--- config.mk ---
export PLATFORM = asap7
export DESIGN_NAME = ex_div
export DESIGN_NICKNAME = d
export VERILOG_FILES = /design/src/rtl/ex_div_pkg.sv /design/src/rtl/ex_div.sv
export SDC_FILE = /design/constraint.sdc
export NUM_CORES = 1
export LEC_CHECK = 0
export BUFFER_PORTS_ARGS = -buffer_cell BUFx2_ASAP7_75t_R
export CAP_MARGIN = 10
export CELL_PAD_IN_SITES_DETAIL_PLACEMENT = 0
export CELL_PAD_IN_SITES_GLOBAL_PLACEMENT = 2
export CORE_AREA = 1 1 30.2 30.4
export CORNER = TC
export CTS_BUF_LIST = BUFx8_ASAP7_75t_R
export DETAILED_ROUTE_END_ITERATION = 8
export DIE_AREA = 0 0 31.2 31.4
export MAX_ROUTING_LAYER = M5
export PLACE_DENSITY = 0.88
export SLEW_MARGIN = 25
export SYNTH_ARGS = -nofsm -noshare
export SYNTH_HDL_FRONTEND = slang
export SYNTH_SLANG_ARGS = --single-unit
--- constraint.sdc ---
# times in ps, capacitances in fF
create_clock -name clk -period 1748 [get_ports clk]
set_clock_uncertainty 5 [all_clocks]
set_input_delay 349.6 -clock clk [delete_from_list [all_inputs] [get_ports clk]]
set_output_delay 349.6 -clock clk [all_outputs]
set_load 5 [all_outputs]
--- src/rtl/ex_div_pkg.sv ---
// Shared encodings for the EX-stage divider: op_i bit layout, op codes,
// the M-extension funct3 values and operand-preparation helpers.
package ex_div_pkg;

   localparam int OP_UNS_BIT  = 0;
   localparam int OP_REM_BIT  = 1;
   localparam int OP_WORD_BIT = 2;

   localparam logic [2:0] OP_DIV   = 3'b000;
   localparam logic [2:0] OP_DIVU  = 3'b001;
   localparam logic [2:0] OP_REM   = 3'b010;
   localparam logic [2:0] OP_REMU  = 3'b011;
   localparam logic [2:0] OP_DIVW  = 3'b100;
   localparam logic [2:0] OP_DIVUW = 3'b101;
   localparam logic [2:0] OP_REMW  = 3'b110;
   localparam logic [2:0] OP_REMUW = 3'b111;

   localparam logic [2:0] F3_DIV  = 3'b100;
   localparam logic [2:0] F3_DIVU = 3'b101;
   localparam logic [2:0] F3_REM  = 3'b110;
   localparam logic [2:0] F3_REMU = 3'b111;

   function automatic logic [63:0] sext_word(input logic [31:0] w);
      return {{32{w[31]}}, w};
   endfunction

   // Word ops look only at the low half; signedness picks the extension.
   function automatic logic [63:0] prep_operand(input logic [63:0] v,
                                                input logic word,
                                                input logic uns);
      if (!word)
         return v;
      else if (uns)
         return {32'd0, v[31:0]};
      else
         return sext_word(v[31:0]);
   endfunction

endpackage

--- src/rtl/ex_div.sv ---
// Iterative restoring radix-2 divider for RV64 DIV/REM (and W variants),
// one quotient bit per cycle, with optional early-out for /0 and overflow.
module ex_div
   import ex_div_pkg::*;
#(
   parameter bit EARLY_OUT = 1'b1
) (
   input  logic        clk,
   input  logic        rst,
   input  logic        start_i,
   input  logic        flush_i,
   input  logic [63:0] dividend_i,
   input  logic [63:0] divisor_i,
   input  logic [2:0]  op_i,
   input  logic [4:0]  rd_addr_i,
   output logic        busy_o,
   output logic        stall_flag_o,
   output logic        valid_o,
   output logic [63:0] result_o,
   output logic [4:0]  rd_addr_o,
   output logic        reg_wen_o
);

   typedef enum logic [1:0] {
      IDLE = 2'd0,
      CALC = 2'd1,
      DONE = 2'd2
   } state_t;

   state_t      state_r, next_state_s;
   logic [6:0]  cnt_r;
   logic [63:0] dvd_r, dsr_r, rem_r;
   logic        word_r, rem_op_r, neg_q_r, neg_r_r;
   logic [4:0]  rd_r;

   logic        word_s, uns_s, a_neg_s, b_neg_s, div0_s, ovf_s, early_s, accept_s, last_s;
   logic [63:0] a_s, b_s, a_mag_s, b_mag_s, min_s;
   logic [64:0] tmp_s, diff_s;
   logic [63:0] q_fix_s, r_fix_s, sel_s, fixed_s;

   // Operand preparation and special-case detection on the request.
   always_comb begin
      word_s   = op_i[OP_WORD_BIT];
      uns_s    = op_i[OP_UNS_BIT];
      a_s      = prep_operand(dividend_i, word_s, uns_s);
      b_s      = prep_operand(divisor_i, word_s, uns_s);
      a_neg_s  = ~uns_s & a_s[63];
      b_neg_s  = ~uns_s & b_s[63];
      a_mag_s  = a_neg_s ? (64'd0 - a_s) : a_s;
      b_mag_s  = b_neg_s ? (64'd0 - b_s) : b_s;
      min_s    = word_s ? 64'hFFFF_FFFF_8000_0000 : 64'h8000_0000_0000_0000;
      div0_s   = (b_s == 64'd0);
      ovf_s    = ~uns_s & (a_s == min_s) & (b_s == 64'hFFFF_FFFF_FFFF_FFFF);
      early_s  = EARLY_OUT & (div0_s | ovf_s);
      accept_s = (state_r == IDLE) & start_i & ~flush_i;
   end

   // One restoring step: shift in the next dividend bit, subtract if it fits.
   always_comb begin
      tmp_s  = {rem_r, dvd_r[63]};
      diff_s = tmp_s - {1'b0, dsr_r};
      last_s = (cnt_r == (word_r ? 7'd31 : 7'd63));
   end

   // State register.
   always_ff @(posedge clk or negedge rst) begin
      if (!rst)
         state_r <= IDLE;
      else
         state_r <= next_state_s;
   end

   // Next-state logic; flush overrides every transition.
   always_comb begin
      next_state_s = state_r;
      case (state_r)
         IDLE:    begin
                     if (accept_s)
                        next_state_s = early_s ? DONE : CALC;
                     else
                        next_state_s = IDLE;
                  end
         CALC:    next_state_s = last_s ? DONE : CALC;
         DONE:    next_state_s = IDLE;
         default: next_state_s = IDLE;
      endcase
      if (flush_i)
         next_state_s = IDLE;
      else
         next_state_s = next_state_s;
   end

   // Operand capture on accept and the per-cycle iteration.
   always_ff @(posedge clk or negedge rst) begin
      if (!rst) begin
         cnt_r    <= 7'd0;
         dvd_r    <= 64'd0;
         dsr_r    <= 64'd0;
         rem_r    <= 64'd0;
         word_r   <= 1'b0;
         rem_op_r <= 1'b0;
         neg_q_r  <= 1'b0;
         neg_r_r  <= 1'b0;
         rd_r     <= 5'd0;
      end else if (accept_s) begin
         cnt_r    <= 7'd0;
         word_r   <= word_s;
         rem_op_r <= op_i[OP_REM_BIT];
         rd_r     <= rd_addr_i;
         dsr_r    <= b_mag_s;
         if (early_s) begin
            // Final values loaded directly; no sign fix-up applies.
            dvd_r   <= div0_s ? 64'hFFFF_FFFF_FFFF_FFFF : a_s;
            rem_r   <= div0_s ? a_s : 64'd0;
            neg_q_r <= 1'b0;
            neg_r_r <= 1'b0;
         end else begin
            // Word magnitudes are pre-shifted so 32 steps consume them.
            dvd_r   <= word_s ? {a_mag_s[31:0], 32'd0} : a_mag_s;
            rem_r   <= 64'd0;
            neg_q_r <= (a_neg_s ^ b_neg_s) & ~div0_s;
            neg_r_r <= a_neg_s;
         end
      end else if (state_r == CALC) begin
         cnt_r <= cnt_r + 7'd1;
         dvd_r <= {dvd_r[62:0], ~diff_s[64]};
         rem_r <= diff_s[64] ? tmp_s[63:0] : diff_s[63:0];
      end
   end

   // Sign fix-up and word sign-extension of the selected result.
   always_comb begin
      q_fix_s = neg_q_r ? (64'd0 - dvd_r) : dvd_r;
      r_fix_s = neg_r_r ? (64'd0 - rem_r) : rem_r;
      sel_s   = rem_op_r ? r_fix_s : q_fix_s;
      fixed_s = word_r ? sext_word(sel_s[31:0]) : sel_s;
   end

   // Outputs decoded from state.
   always_comb begin
      busy_o       = (state_r != IDLE);
      stall_flag_o = rst & ((start_i & (state_r == IDLE)) | (state_r == CALC));
      valid_o      = (state_r == DONE) & ~flush_i;
      reg_wen_o    = (state_r == DONE) & ~flush_i;
      if (state_r == DONE)
         result_o = fixed_s;
      else
         result_o = 64'd0;
      rd_addr_o    = rd_r;
   end

endmodule
==> run_results.csv, run 1 <==
group,metric,value,unit
hold_path,holdCritStartpoint,"dvd_r[52]",
place,place_congestion,0.725,
setup_path,worstPathCellList,"AND5x1 > AND4x1 > AND4x1 > AND3x1 > AO21x1 > XNOR2x2 > NAND2x1 > OA21x2 > NOR2x1 > OAI21x1 > NOR2x1 > BUFx2",
floorplanning,rows,108,
route,highest_layer,"M5",
setup_path,crit_buf_inv,1,
synth,synthArstFlopShare,1.00,
route,via_per_inst,8.56,
job,cap_violations,0,
hold_path,hold_path_class,"register to register",
sta,tightestPinTransition,230,ps
route,m3_length,4840,um
setup_path,cp.arrival,690,ps
place,place_hpwl,8860,um
cells_and_area,nNetsFinal,3461,
setup_path,cp_max_fo,18,
cells_and_area,syn_to_final_growth,7.88,%
route,drc,0,
cells_and_area,multi_input_area,269,um^2
synth,ys_top_cells_by_count,"402 x AO21x1, 311 x AND2x2, 272 x XNOR2x2, 219 x OA21x2, 210 x DFFASRHQNx1",
route,wl_m4,1240,um
pwr,power_frac_comb,0.683,
clock_tree,cts.sinks,210,
cells_and_area,register_area,79.6,um^2
floorplanning,dieArea,980,um^2
setup_path,critPathSlowestCell,"DFFASRHQNx1",
synth,yosysUniqueCellTypes,50,
floorplanning,chipWidth,31.2,um
cells_and_area,final_layout_size_suffix_gt1_frac,0.421,
setup_path,end_kind,"output pin",
synth,yosysMostFrequentCell,"AO21x1",
synth,synth_top_cell_by_area,"DFFASRHQNx1",
grt,grt_pass1_wl,15900,um
sta,hold_viol,0,
setup_path,worst-setup-path-type,"register to output pin",
cells_and_area,num-fill-cells,4655,
clock_tree,cts_setup_buffers,0,
route,num_vias,30900,
clock_tree,cts_resized,0,
floorplanning,die_h,31.4,um
route,drt_first_iter_violations,904,
grt,grt_max_degree,92,
setup_path,crit_required,1393,ps
pwr,switching_share,0.431,
grt,grt_pass1_vias,26400,
sta,timing.final.crit_share,0.598,
pwr,power_switching,591,uW
sta,setup_tns,0,ps
setup_path,startpoint_type,"register",
pwr,vdd_ir_drop_max,1.58,mV
setup_path,cpPeakStageDelay,91,ps
pwr,clockPowerShare,0.089,
clock_tree,clk_pin_slew,15,ps
pwr,power_density,3430,nW/um^2
floorplanning,num_io_pins,213,
pwr,internal-power,779,uW
synth,synth.yosys.warnings,1,
clock_tree,cts_buffers,27,
sta,setup_viol,0,
route,final_antenna_net_count,0,
cells_and_area,fin_util,0.470,
route,wirelength,11000,um
pwr,p_seq_frac,0.228,
run_status,status,"finished, final reports clean",
synth,synth_top_area_share,0.215,
pwr,power.total,1370,uW
route,avgRoutedWirePerCell,3.05,um
cells_and_area,final_area,400,um^2
synth,synthFlopType,"DFFASRHQNx1",
clock_tree,htree_levels,1,
setup_path,r2r_setup_slack,1061,ps
route,wl_m2,4560,um
sta,hold_ws,62.0,ps
pwr,p_leak,0.305,uW
sta,relSlewSlack,0.282,
setup_path,cpLargestDelayFamily,"simple AND/OR/NAND/NOR gates",
grt,grt_overflow,0,
clock_tree,clockRootBuffer,"BUFx8",
sta,rsz0062_at_grt,"no",
route,firstDrtPassIters,4,
clock_tree,hold_buffers,0,
clock_tree,clk_latency,89,ps
synth,ys_seq_area_frac,0.215,
synth,avgSynthCellArea,0.122,um^2
cells_and_area,antenna_cells,0,
setup_path,r2r-start,"dvd_r[63]",
place,portBuffers,212,
floorplanning,start_util,0.436,
sta,fmax,0.957,GHz
synth,syn-instance-count,3039,
grt,grtUsageTotal,0.169,
place,place_area,390,um^2
setup_path,startpoint,"rem_r[0]",
sta,fin_crit,1045,ps
clock_tree,clock_path_buffers,3,
clock_tree,cts_tree,"built",
synth,synthTopCellsByArea,"DFFASRHQNx1 21%, XNOR2x2 12%, AO21x1 9.5%",
sta,slew_viol_final,0,
synth,ys_ff_latch,210,
synth,synth_area,370,um^2
floorplanning,core-area,850,um^2
placed cells by master (no fill, tap or decap), drive strengths merged, types with 115 or more instances in the layout:
| cell type | netlist | final |
|---|---|---|
| AO21 | 402 | 402 |
| AND2 | 312 | 312 |
| BUF | 199 | 275 |
| XNOR2 | 272 | 272 |
| OA21 | 219 | 219 |
| DFFASRHQN | 210 | 210 |
| TIEHI | 1 | 210 |
| NAND2 | 194 | 194 |
| INV | 160 | 173 |
| AND3 | 144 | 144 |
| OR3 | 115 | 115 |
path summary, 6_finish.rpt:
path / end / cells past startpoint
max in group asynchronous: dsr_r[50] / 3
min in group asynchronous: dvd_r[5] / 1
hold reg to reg: dvd_r[52] / 1
setup / recovery: result_o[38] / 12
setup reg to reg: rem_r[12] / 14
hold / removal: dvd_r[52] / 1
per-layer routing:
metal / vias up / track usage
M1: 11200 / -
M2: 17200 / 0.346
M3: 2296 / 0.235
M4: 219 / 0.0264
M5: 0 / 0.0289
M6: 0 / -
M7: - / -
cell families after synthesis:
| kind of cell | after synthesis | share of synthesized area |
|---|---|---|
| and+or+nand+nor | 1072 | 0.265 |
| AOI/OAI and AO/OA | 1007 | 0.295 |
| buffers and inverters | 359 | 0.0593 |
| xor gates and xnor gates | 355 | 0.154 |
| DFF | 210 | 0.215 |
| adders and majority gates | 35 | 0.0126 |
| other | 1 | 0.000118 |
power groups by stage:
stage	logic [uW]	registers, uW	clock network, uW
2_1_floorplan	851	267	0
6_report	936	313	122
5_1_grt	969	318	128
3_5_place_dp	923	313	0
3_3_place_gp	918	312	0
4_1_cts	925	310	123
sequential cells by signal, indices dropped and copies added, names as in the netlist:
register / cells
neg_r_r: 1
dvd_r: 64
rem_op_r: 1
rd_addr_o: 5
rem_r: 64
cnt_r: 7
word_r: 1
state_r: 2
neg_q_r: 1
dsr_r: 64
layout make-up:
cell class              count  share of cell area
multi-input cells        2469               0.673
well taps                 271              0.0198
tie cells                 210              0.0230
repair buffers            242              0.0514
flip-flops and latches    210               0.199
inverters                 160              0.0176
clock inverters            13             0.00190
clock buffers              33              0.0144
metrics by stage:
step                      cells  worst slack (ps)
after floorplan            3248               872
after global placement     3554               720
after detailed placement   3554               710
after CTS                  3600               698
after global routing       3608               675
final                      3608               703
Note: power is estimated with default switching activity, not from simulation.
==> inputs of run 2 (changes only) <==
- CORE_AREA: 1 1 30.2 30.4 -> 1 1 31.2 31.4
- DIE_AREA: 0 0 31.2 31.4 -> 0 0 32.2 32.4
- PLACE_DENSITY: 0.88 -> 0.83
- clock period: 1748 -> 1010 ps (I/O delays scaled with it)
==> run 2 against run 1 <==
Compared with the run above: core utilization shrank 3.3 points; critical endpoint is now result_o[62]; highest routed layer unchanged; global-route usage fell by 0.77 points; register-to-register slack got worse by 700 ps; combinational power grew 73%; clock power rose by 77%; sequential share of layout area increased by 0.055 points.
==> run_results.csv, run 2 (synthesis results as in run 1) <==
group,metric,value,unit
run_status,status,"finished, final reports clean",
setup_path,worst-setup-path-type,"register to output pin",
route,avgRoutedWirePerCell,3.10,um
grt,grt_pass1_vias,26300,
setup_path,cp_max_fo,9,
grt,grtUsageTotal,0.161,
grt,grt_max_degree,91,
sta,setup_tns,0,ps
cells_and_area,multi_input_area,269,um^2
floorplanning,chipWidth,32.2,um
clock_tree,clk_pin_slew,17,ps
job,cap_violations,0,
route,drc,0,
floorplanning,dieArea,1040,um^2
route,wirelength,11200,um
clock_tree,clk_latency,88,ps
pwr,vdd_ir_drop_max,2.47,mV
cells_and_area,final_common_cell,"AO21x1",
cells_and_area,fin_util,0.437,
place,portBuffers,212,
route,firstDrtPassIters,4,
pwr,power.total,2380,uW
place,place_area,391,um^2
cells_and_area,final_area,399,um^2
clock_tree,clock_path_buffers,3,
floorplanning,num_io_pins,213,
clock_tree,cts_resized,0,
cells_and_area,antenna_cells,0,
place,place_congestion,0.697,
route,final_antenna_net_count,0,
pwr,power_density,5970,nW/um^2
sta,setup_viol,0,
hold_path,hold_path_class,"register to register",
sta,slew_viol_final,0,
setup_path,cpPeakStageDelay,92,ps
pwr,p_leak,0.302,uW
route,via_per_inst,8.57,
clock_tree,cts_tree,"built",
cells_and_area,nNetsFinal,3458,
place,pre_cts_ws,121,ps
cells_and_area,final_layout_size_suffix_gt1_frac,0.422,
hold_path,holdCritStartpoint,"dvd_r[52]",
setup_path,startpoint,"rem_r[0]",
floorplanning,rows,112,
place,place_hpwl,9050,um
setup_path,cp.arrival,694,ps
sta,timing.final.crit_share,0.892,
setup_path,startpoint_type,"register",
cells_and_area,syn_to_final_growth,7.58,%
setup_path,worstPathCellList,"AND5x1 > AND4x1 > AND4x1 > AND3x1 > AND5x1 > AO21x1 > OA21x2 > OA21x2 > XNOR2x2 > AND3x1 > AO21x1 > OA21x2 > BUFx2",
sta,relSlewSlack,0.267,
clock_tree,hold_buffers,0,
sta,rsz0062_at_grt,"no",
setup_path,cpLargestDelayFamily,"simple AND/OR/NAND/NOR gates",
clock_tree,cts.sinks,210,
cells_and_area,register_area,79.6,um^2
setup_path,cp_common_cell,"OA21x2",
route,num_vias,31000,
cells_and_area,top_regs,"dsr_r x64, dvd_r x64, rem_r x64",
clock_tree,cts_buffers,27,
floorplanning,core-area,911,um^2
sta,fin_crit,901,ps
setup_path,crit_required,803,ps
grt,grt_pass1_wl,16000,um
sta,fmax,1.11,GHz
setup_path,crit_buf_inv,1,
clock_tree,cts_setup_buffers,0,
setup_path,critPathSlowestCell,"DFFASRHQNx1",
floorplanning,start_util,0.407,
sta,tightestPinTransition,234,ps
cells_and_area,num-fill-cells,4900,
cells_and_area,most-common-layout-cells,"402 x AO21x1, 311 x AND2x2, 272 x XNOR2x2, 219 x OA21x2, 211 x BUFx2",
route,drt_first_iter_violations,963,
clock_tree,clockRootBuffer,"BUFx8",
sta,hold_viol,0,
setup_path,r2r-start,"rem_r[0]",
sta,worst_slack,109,ps
grt,grt_overflow,0,
clock_tree,htree_levels,1,
setup_path,end_kind,"output pin",
floorplanning,die_h,32.4,um
run 2: changes by cell type in the layout (fill, tap and decap cells not counted), sizes merged:
cell  before  now
INV      173  176
BUF      275  273
run 2: layout make-up:
cell class,instances,share of cell area
Clock buffer,34,0.0149
Sequential cell,210,0.200
Tap cell,281,0.0206
Timing Repair Buffer,239,0.0471
Clock inverter,16,0.00241
Inverter,160,0.0177
Tie cell,210,0.0230
Multi-Input combinational cell,2469,0.675
run 2: per-layer routing:
layer / wire length [um] / vias to the layer above / share of wire / GRT usage
M7: 0 / - / 0 / -
M6: 0 / 0 / 0 / -
M2: 4870 / 17400 / 0.43 / 0.334
M1: - / 11200 / - / -
M5: 312 / 0 / 0.028 / 0.0219
M4: 1080 / 215 / 0.096 / 0.0177
M3: 4970 / 2149 / 0.44 / 0.230
run 2: final timing paths:
check / to / cells after the start / slack, ps
max: result_o[62] / 13 / 109
min: dvd_r[52] / 1 / 61
max reg2reg: rem_r[55] / 13 / 358
min reg2reg: dvd_r[52] / 1 / 61
max in group asynchronous: dsr_r[43] / 3 / 648
min in group asynchronous: dvd_r[13] / 1 / 105
run 2: stage by stage:
step,instances,hold slack [ps]
finish,3619,60.7
global route,3619,63.5
CTS,3617,61.8
detailed placement,3567,62.1
global placement,3567,61.3
floorplan,3248,57.6
run 2: power breakdown:
group / internal (uW) / total (uW) / switching, uW / leakage (uW)
Clock: 118 / 216 / 98.6 / 0.00899
Sequential: 358 / 541 / 184 / 0.0374
Combinational: 877 / 1620 / 745 / 0.255
Total: 1350 / 2380 / 1030 / 0.302
==> inputs of run 3 (changes only) <==
- CORE_AREA: 1 1 31.2 31.4 -> 1 1 28 35
- DIE_AREA: 0 0 32.2 32.4 -> 0 0 29 36
==> run 3 against run 2 <==
Compared with the run above: cell count up 1.1%; maximum frequency about the same; register-to-register slack worse by 70 ps; critical path type unchanged; largest power group unchanged.
==> run_results.csv, run 3 (synthesis results as in run 1) <==
group,metric,value,unit
clock_tree,cts_resized,0,
sta,relSlewSlack,0.297,
job,cap_violations,0,
pwr,vdd_ir_drop_max,2.27,mV
pwr,power_density,5930,nW/um^2
clock_tree,cts_tree,"built",
floorplanning,start_util,0.407,
setup_path,r2r_cells,14,
setup_path,worstPathCellList,"AND5x1 > AND4x1 > AND4x1 > AND3x1 > AND5x1 > AO21x1 > OA21x2 > OA21x2 > XNOR2x2 > AND3x1 > AO21x1 > OA21x2 > BUFx2",
setup_path,cp_common_cell,"OA21x2",
clock_tree,clk_latency,90,ps
clock_tree,clockRootBuffer,"BUFx8",
clock_tree,clk_pin_slew,16,ps
clock_tree,htree_levels,1,
place,portBuffers,212,
cells_and_area,top_regs,"dsr_r x64, dvd_r x64, rem_r x64",
clock_tree,cts.sinks,210,
setup_path,worst-setup-path-type,"register to output pin",
setup_path,crit_required,803,ps
route,drt_first_iter_violations,816,
route,final_antenna_net_count,0,
hold_path,whs_path_depth,1,
cells_and_area,syn_to_final_growth,8.21,%
clock_tree,clock_path_buffers,3,
floorplanning,chipWidth,29,um
grt,grtUsageTotal,0.161,
setup_path,r2r_setup_slack,288,ps
setup_path,cpLargestDelayFamily,"simple AND/OR/NAND/NOR gates",
sta,setup_viol,0,
sta,rsz0062_at_grt,"no",
run_status,status,"finished, final reports clean",
place,place_inst,3602,
setup_path,critPathSlowestCell,"DFFASRHQNx1",
cells_and_area,instances_no_fill,3657,
grt,grt_pass1_wl,16100,um
cells_and_area,final_common_cell,"AO21x1",
route,wirelength,11200,um
grt,grt_overflow,0,
setup_path,worstSetupPathDepth,13,
setup_path,cp_max_fo,9,
sta,slew_viol_final,0,
route,drc,0,
setup_path,crit_end,"result_o[62]",
place,place_hpwl,9080,um
cells_and_area,final_layout_size_suffix_gt1_frac,0.423,
setup_path,crit_buf_inv,1,
setup_path,end_kind,"output pin",
setup_path,startpoint,"rem_r[0]",
floorplanning,core-area,909,um^2
place,place_congestion,0.724,
floorplanning,dieArea,1040,um^2
sta,fmax,1.11,GHz
cells_and_area,most-common-layout-cells,"402 x AO21x1, 311 x AND2x2, 272 x XNOR2x2, 219 x OA21x2, 211 x BUFx2",
setup_path,startpoint_type,"register",
setup_path,r2r-start,"dvd_r[63]",
sta,fin_crit,901,ps
sta,timing.final.crit_share,0.892,
clock_tree,hold_buffers,0,
route,via_per_inst,8.42,
setup_path,cpPeakStageDelay,94,ps
cells_and_area,antenna_cells,0,
floorplanning,num_io_pins,213,
route,firstDrtPassIters,4,
route,num_vias,30800,
cells_and_area,fin_util,0.441,
pwr,p_leak,0.303,uW
cells_and_area,num-fill-cells,4815,
sta,setup_tns,0,ps
grt,grt_max_degree,103,
cells_and_area,nNetsFinal,3463,
setup_path,r2r_end,"rem_r[12]",
floorplanning,rows,125,
route,avgRoutedWirePerCell,3.07,um
sta,hold_viol,0,
floorplanning,die_h,36,um
sta,tightestPinTransition,225,ps
clock_tree,cts_buffers,28,
hold_path,holdCritStartpoint,"dvd_r[52]",
grt,grt_pass1_vias,26500,
hold_path,hold_path_class,"register to register",
clock_tree,cts_setup_buffers,0,
setup_path,cp.arrival,694,ps
run 3: cell count changes in the layout (fill, tap and decap cells not counted), sizes merged:
| cell | before | now |
|---|---|---|
| BUF | 273 | 278 |
| CKINVDC | 0 | 1 |
run 3: power by group:
part	internal [uW]	switching, uW
sequential	358	182
combinational	876	739
clock	122	101
total	1360	1020
run 3: stage by stage:
step | total power (uW) | hold slack [ps] | setup WS [ps] | cell area [um^2]
2_1_floorplan | 1930 | 57.6 | 282 | 380
3_3_place_gp | 2130 | 61.3 | 123 | 392
3_5_place_dp | 2140 | 62.3 | 114 | 392
4_1_cts | 2360 | 62.1 | 105 | 400
5_1_grt | 2460 | 64.5 | 84.7 | 401
6_report | 2380 | 63.0 | 109 | 401
run 3: how the worst min path moves through the flow:
stage	slack, ps	endpoint
2_1_floorplan	58	dvd_r[52]
3_3_place_gp	61	dvd_r[52]
3_5_place_dp	62	dvd_r[52]
4_1_cts	62	dvd_r[52]
5_1_grt	64	dvd_r[52]
6_report	63	dvd_r[52]
run 3: layout make-up:
cell class | count | area [um^2] | share of cell area
clock inverters | 17 | 1.30 | 0.00324
multi-input cells | 2469 | 269 | 0.671
tie cells | 210 | 9.19 | 0.0229
inverters | 160 | 7.04 | 0.0176
well taps | 313 | 9.13 | 0.0228
repair buffers | 243 | 19.6 | 0.0490
clock buffers | 35 | 6.12 | 0.0153
flip-flops and latches | 210 | 79.6 | 0.199
run 3: layer usage:
metal / track usage / vias up / part of all wire / routed length, um
M1: - / 11200 / - / -
M2: 0.309 / 17400 / 0.40 / 4520
M3: 0.246 / 1923 / 0.48 / 5380
M4: 0.0182 / 201 / 0.085 / 950
M5: 0.0290 / 0 / 0.034 / 378
M6: - / 0 / 0 / 0
M7: - / - / 0 / 0
run 3: worst register-to-register path, stage by stage (launching register included):
cell,delay [ps]
DFFASRHQNx1,98
AND2x2,38
FAx1,26
MAJx2,42
OA211x2,40
OA211x2,34
OR3x1,43
AND4x1,30
OR2x2,26
AO21x1,27
XNOR2x2,104
BUFx3,92
AND3x1,45
XNOR2x2,35
AO221x1,28
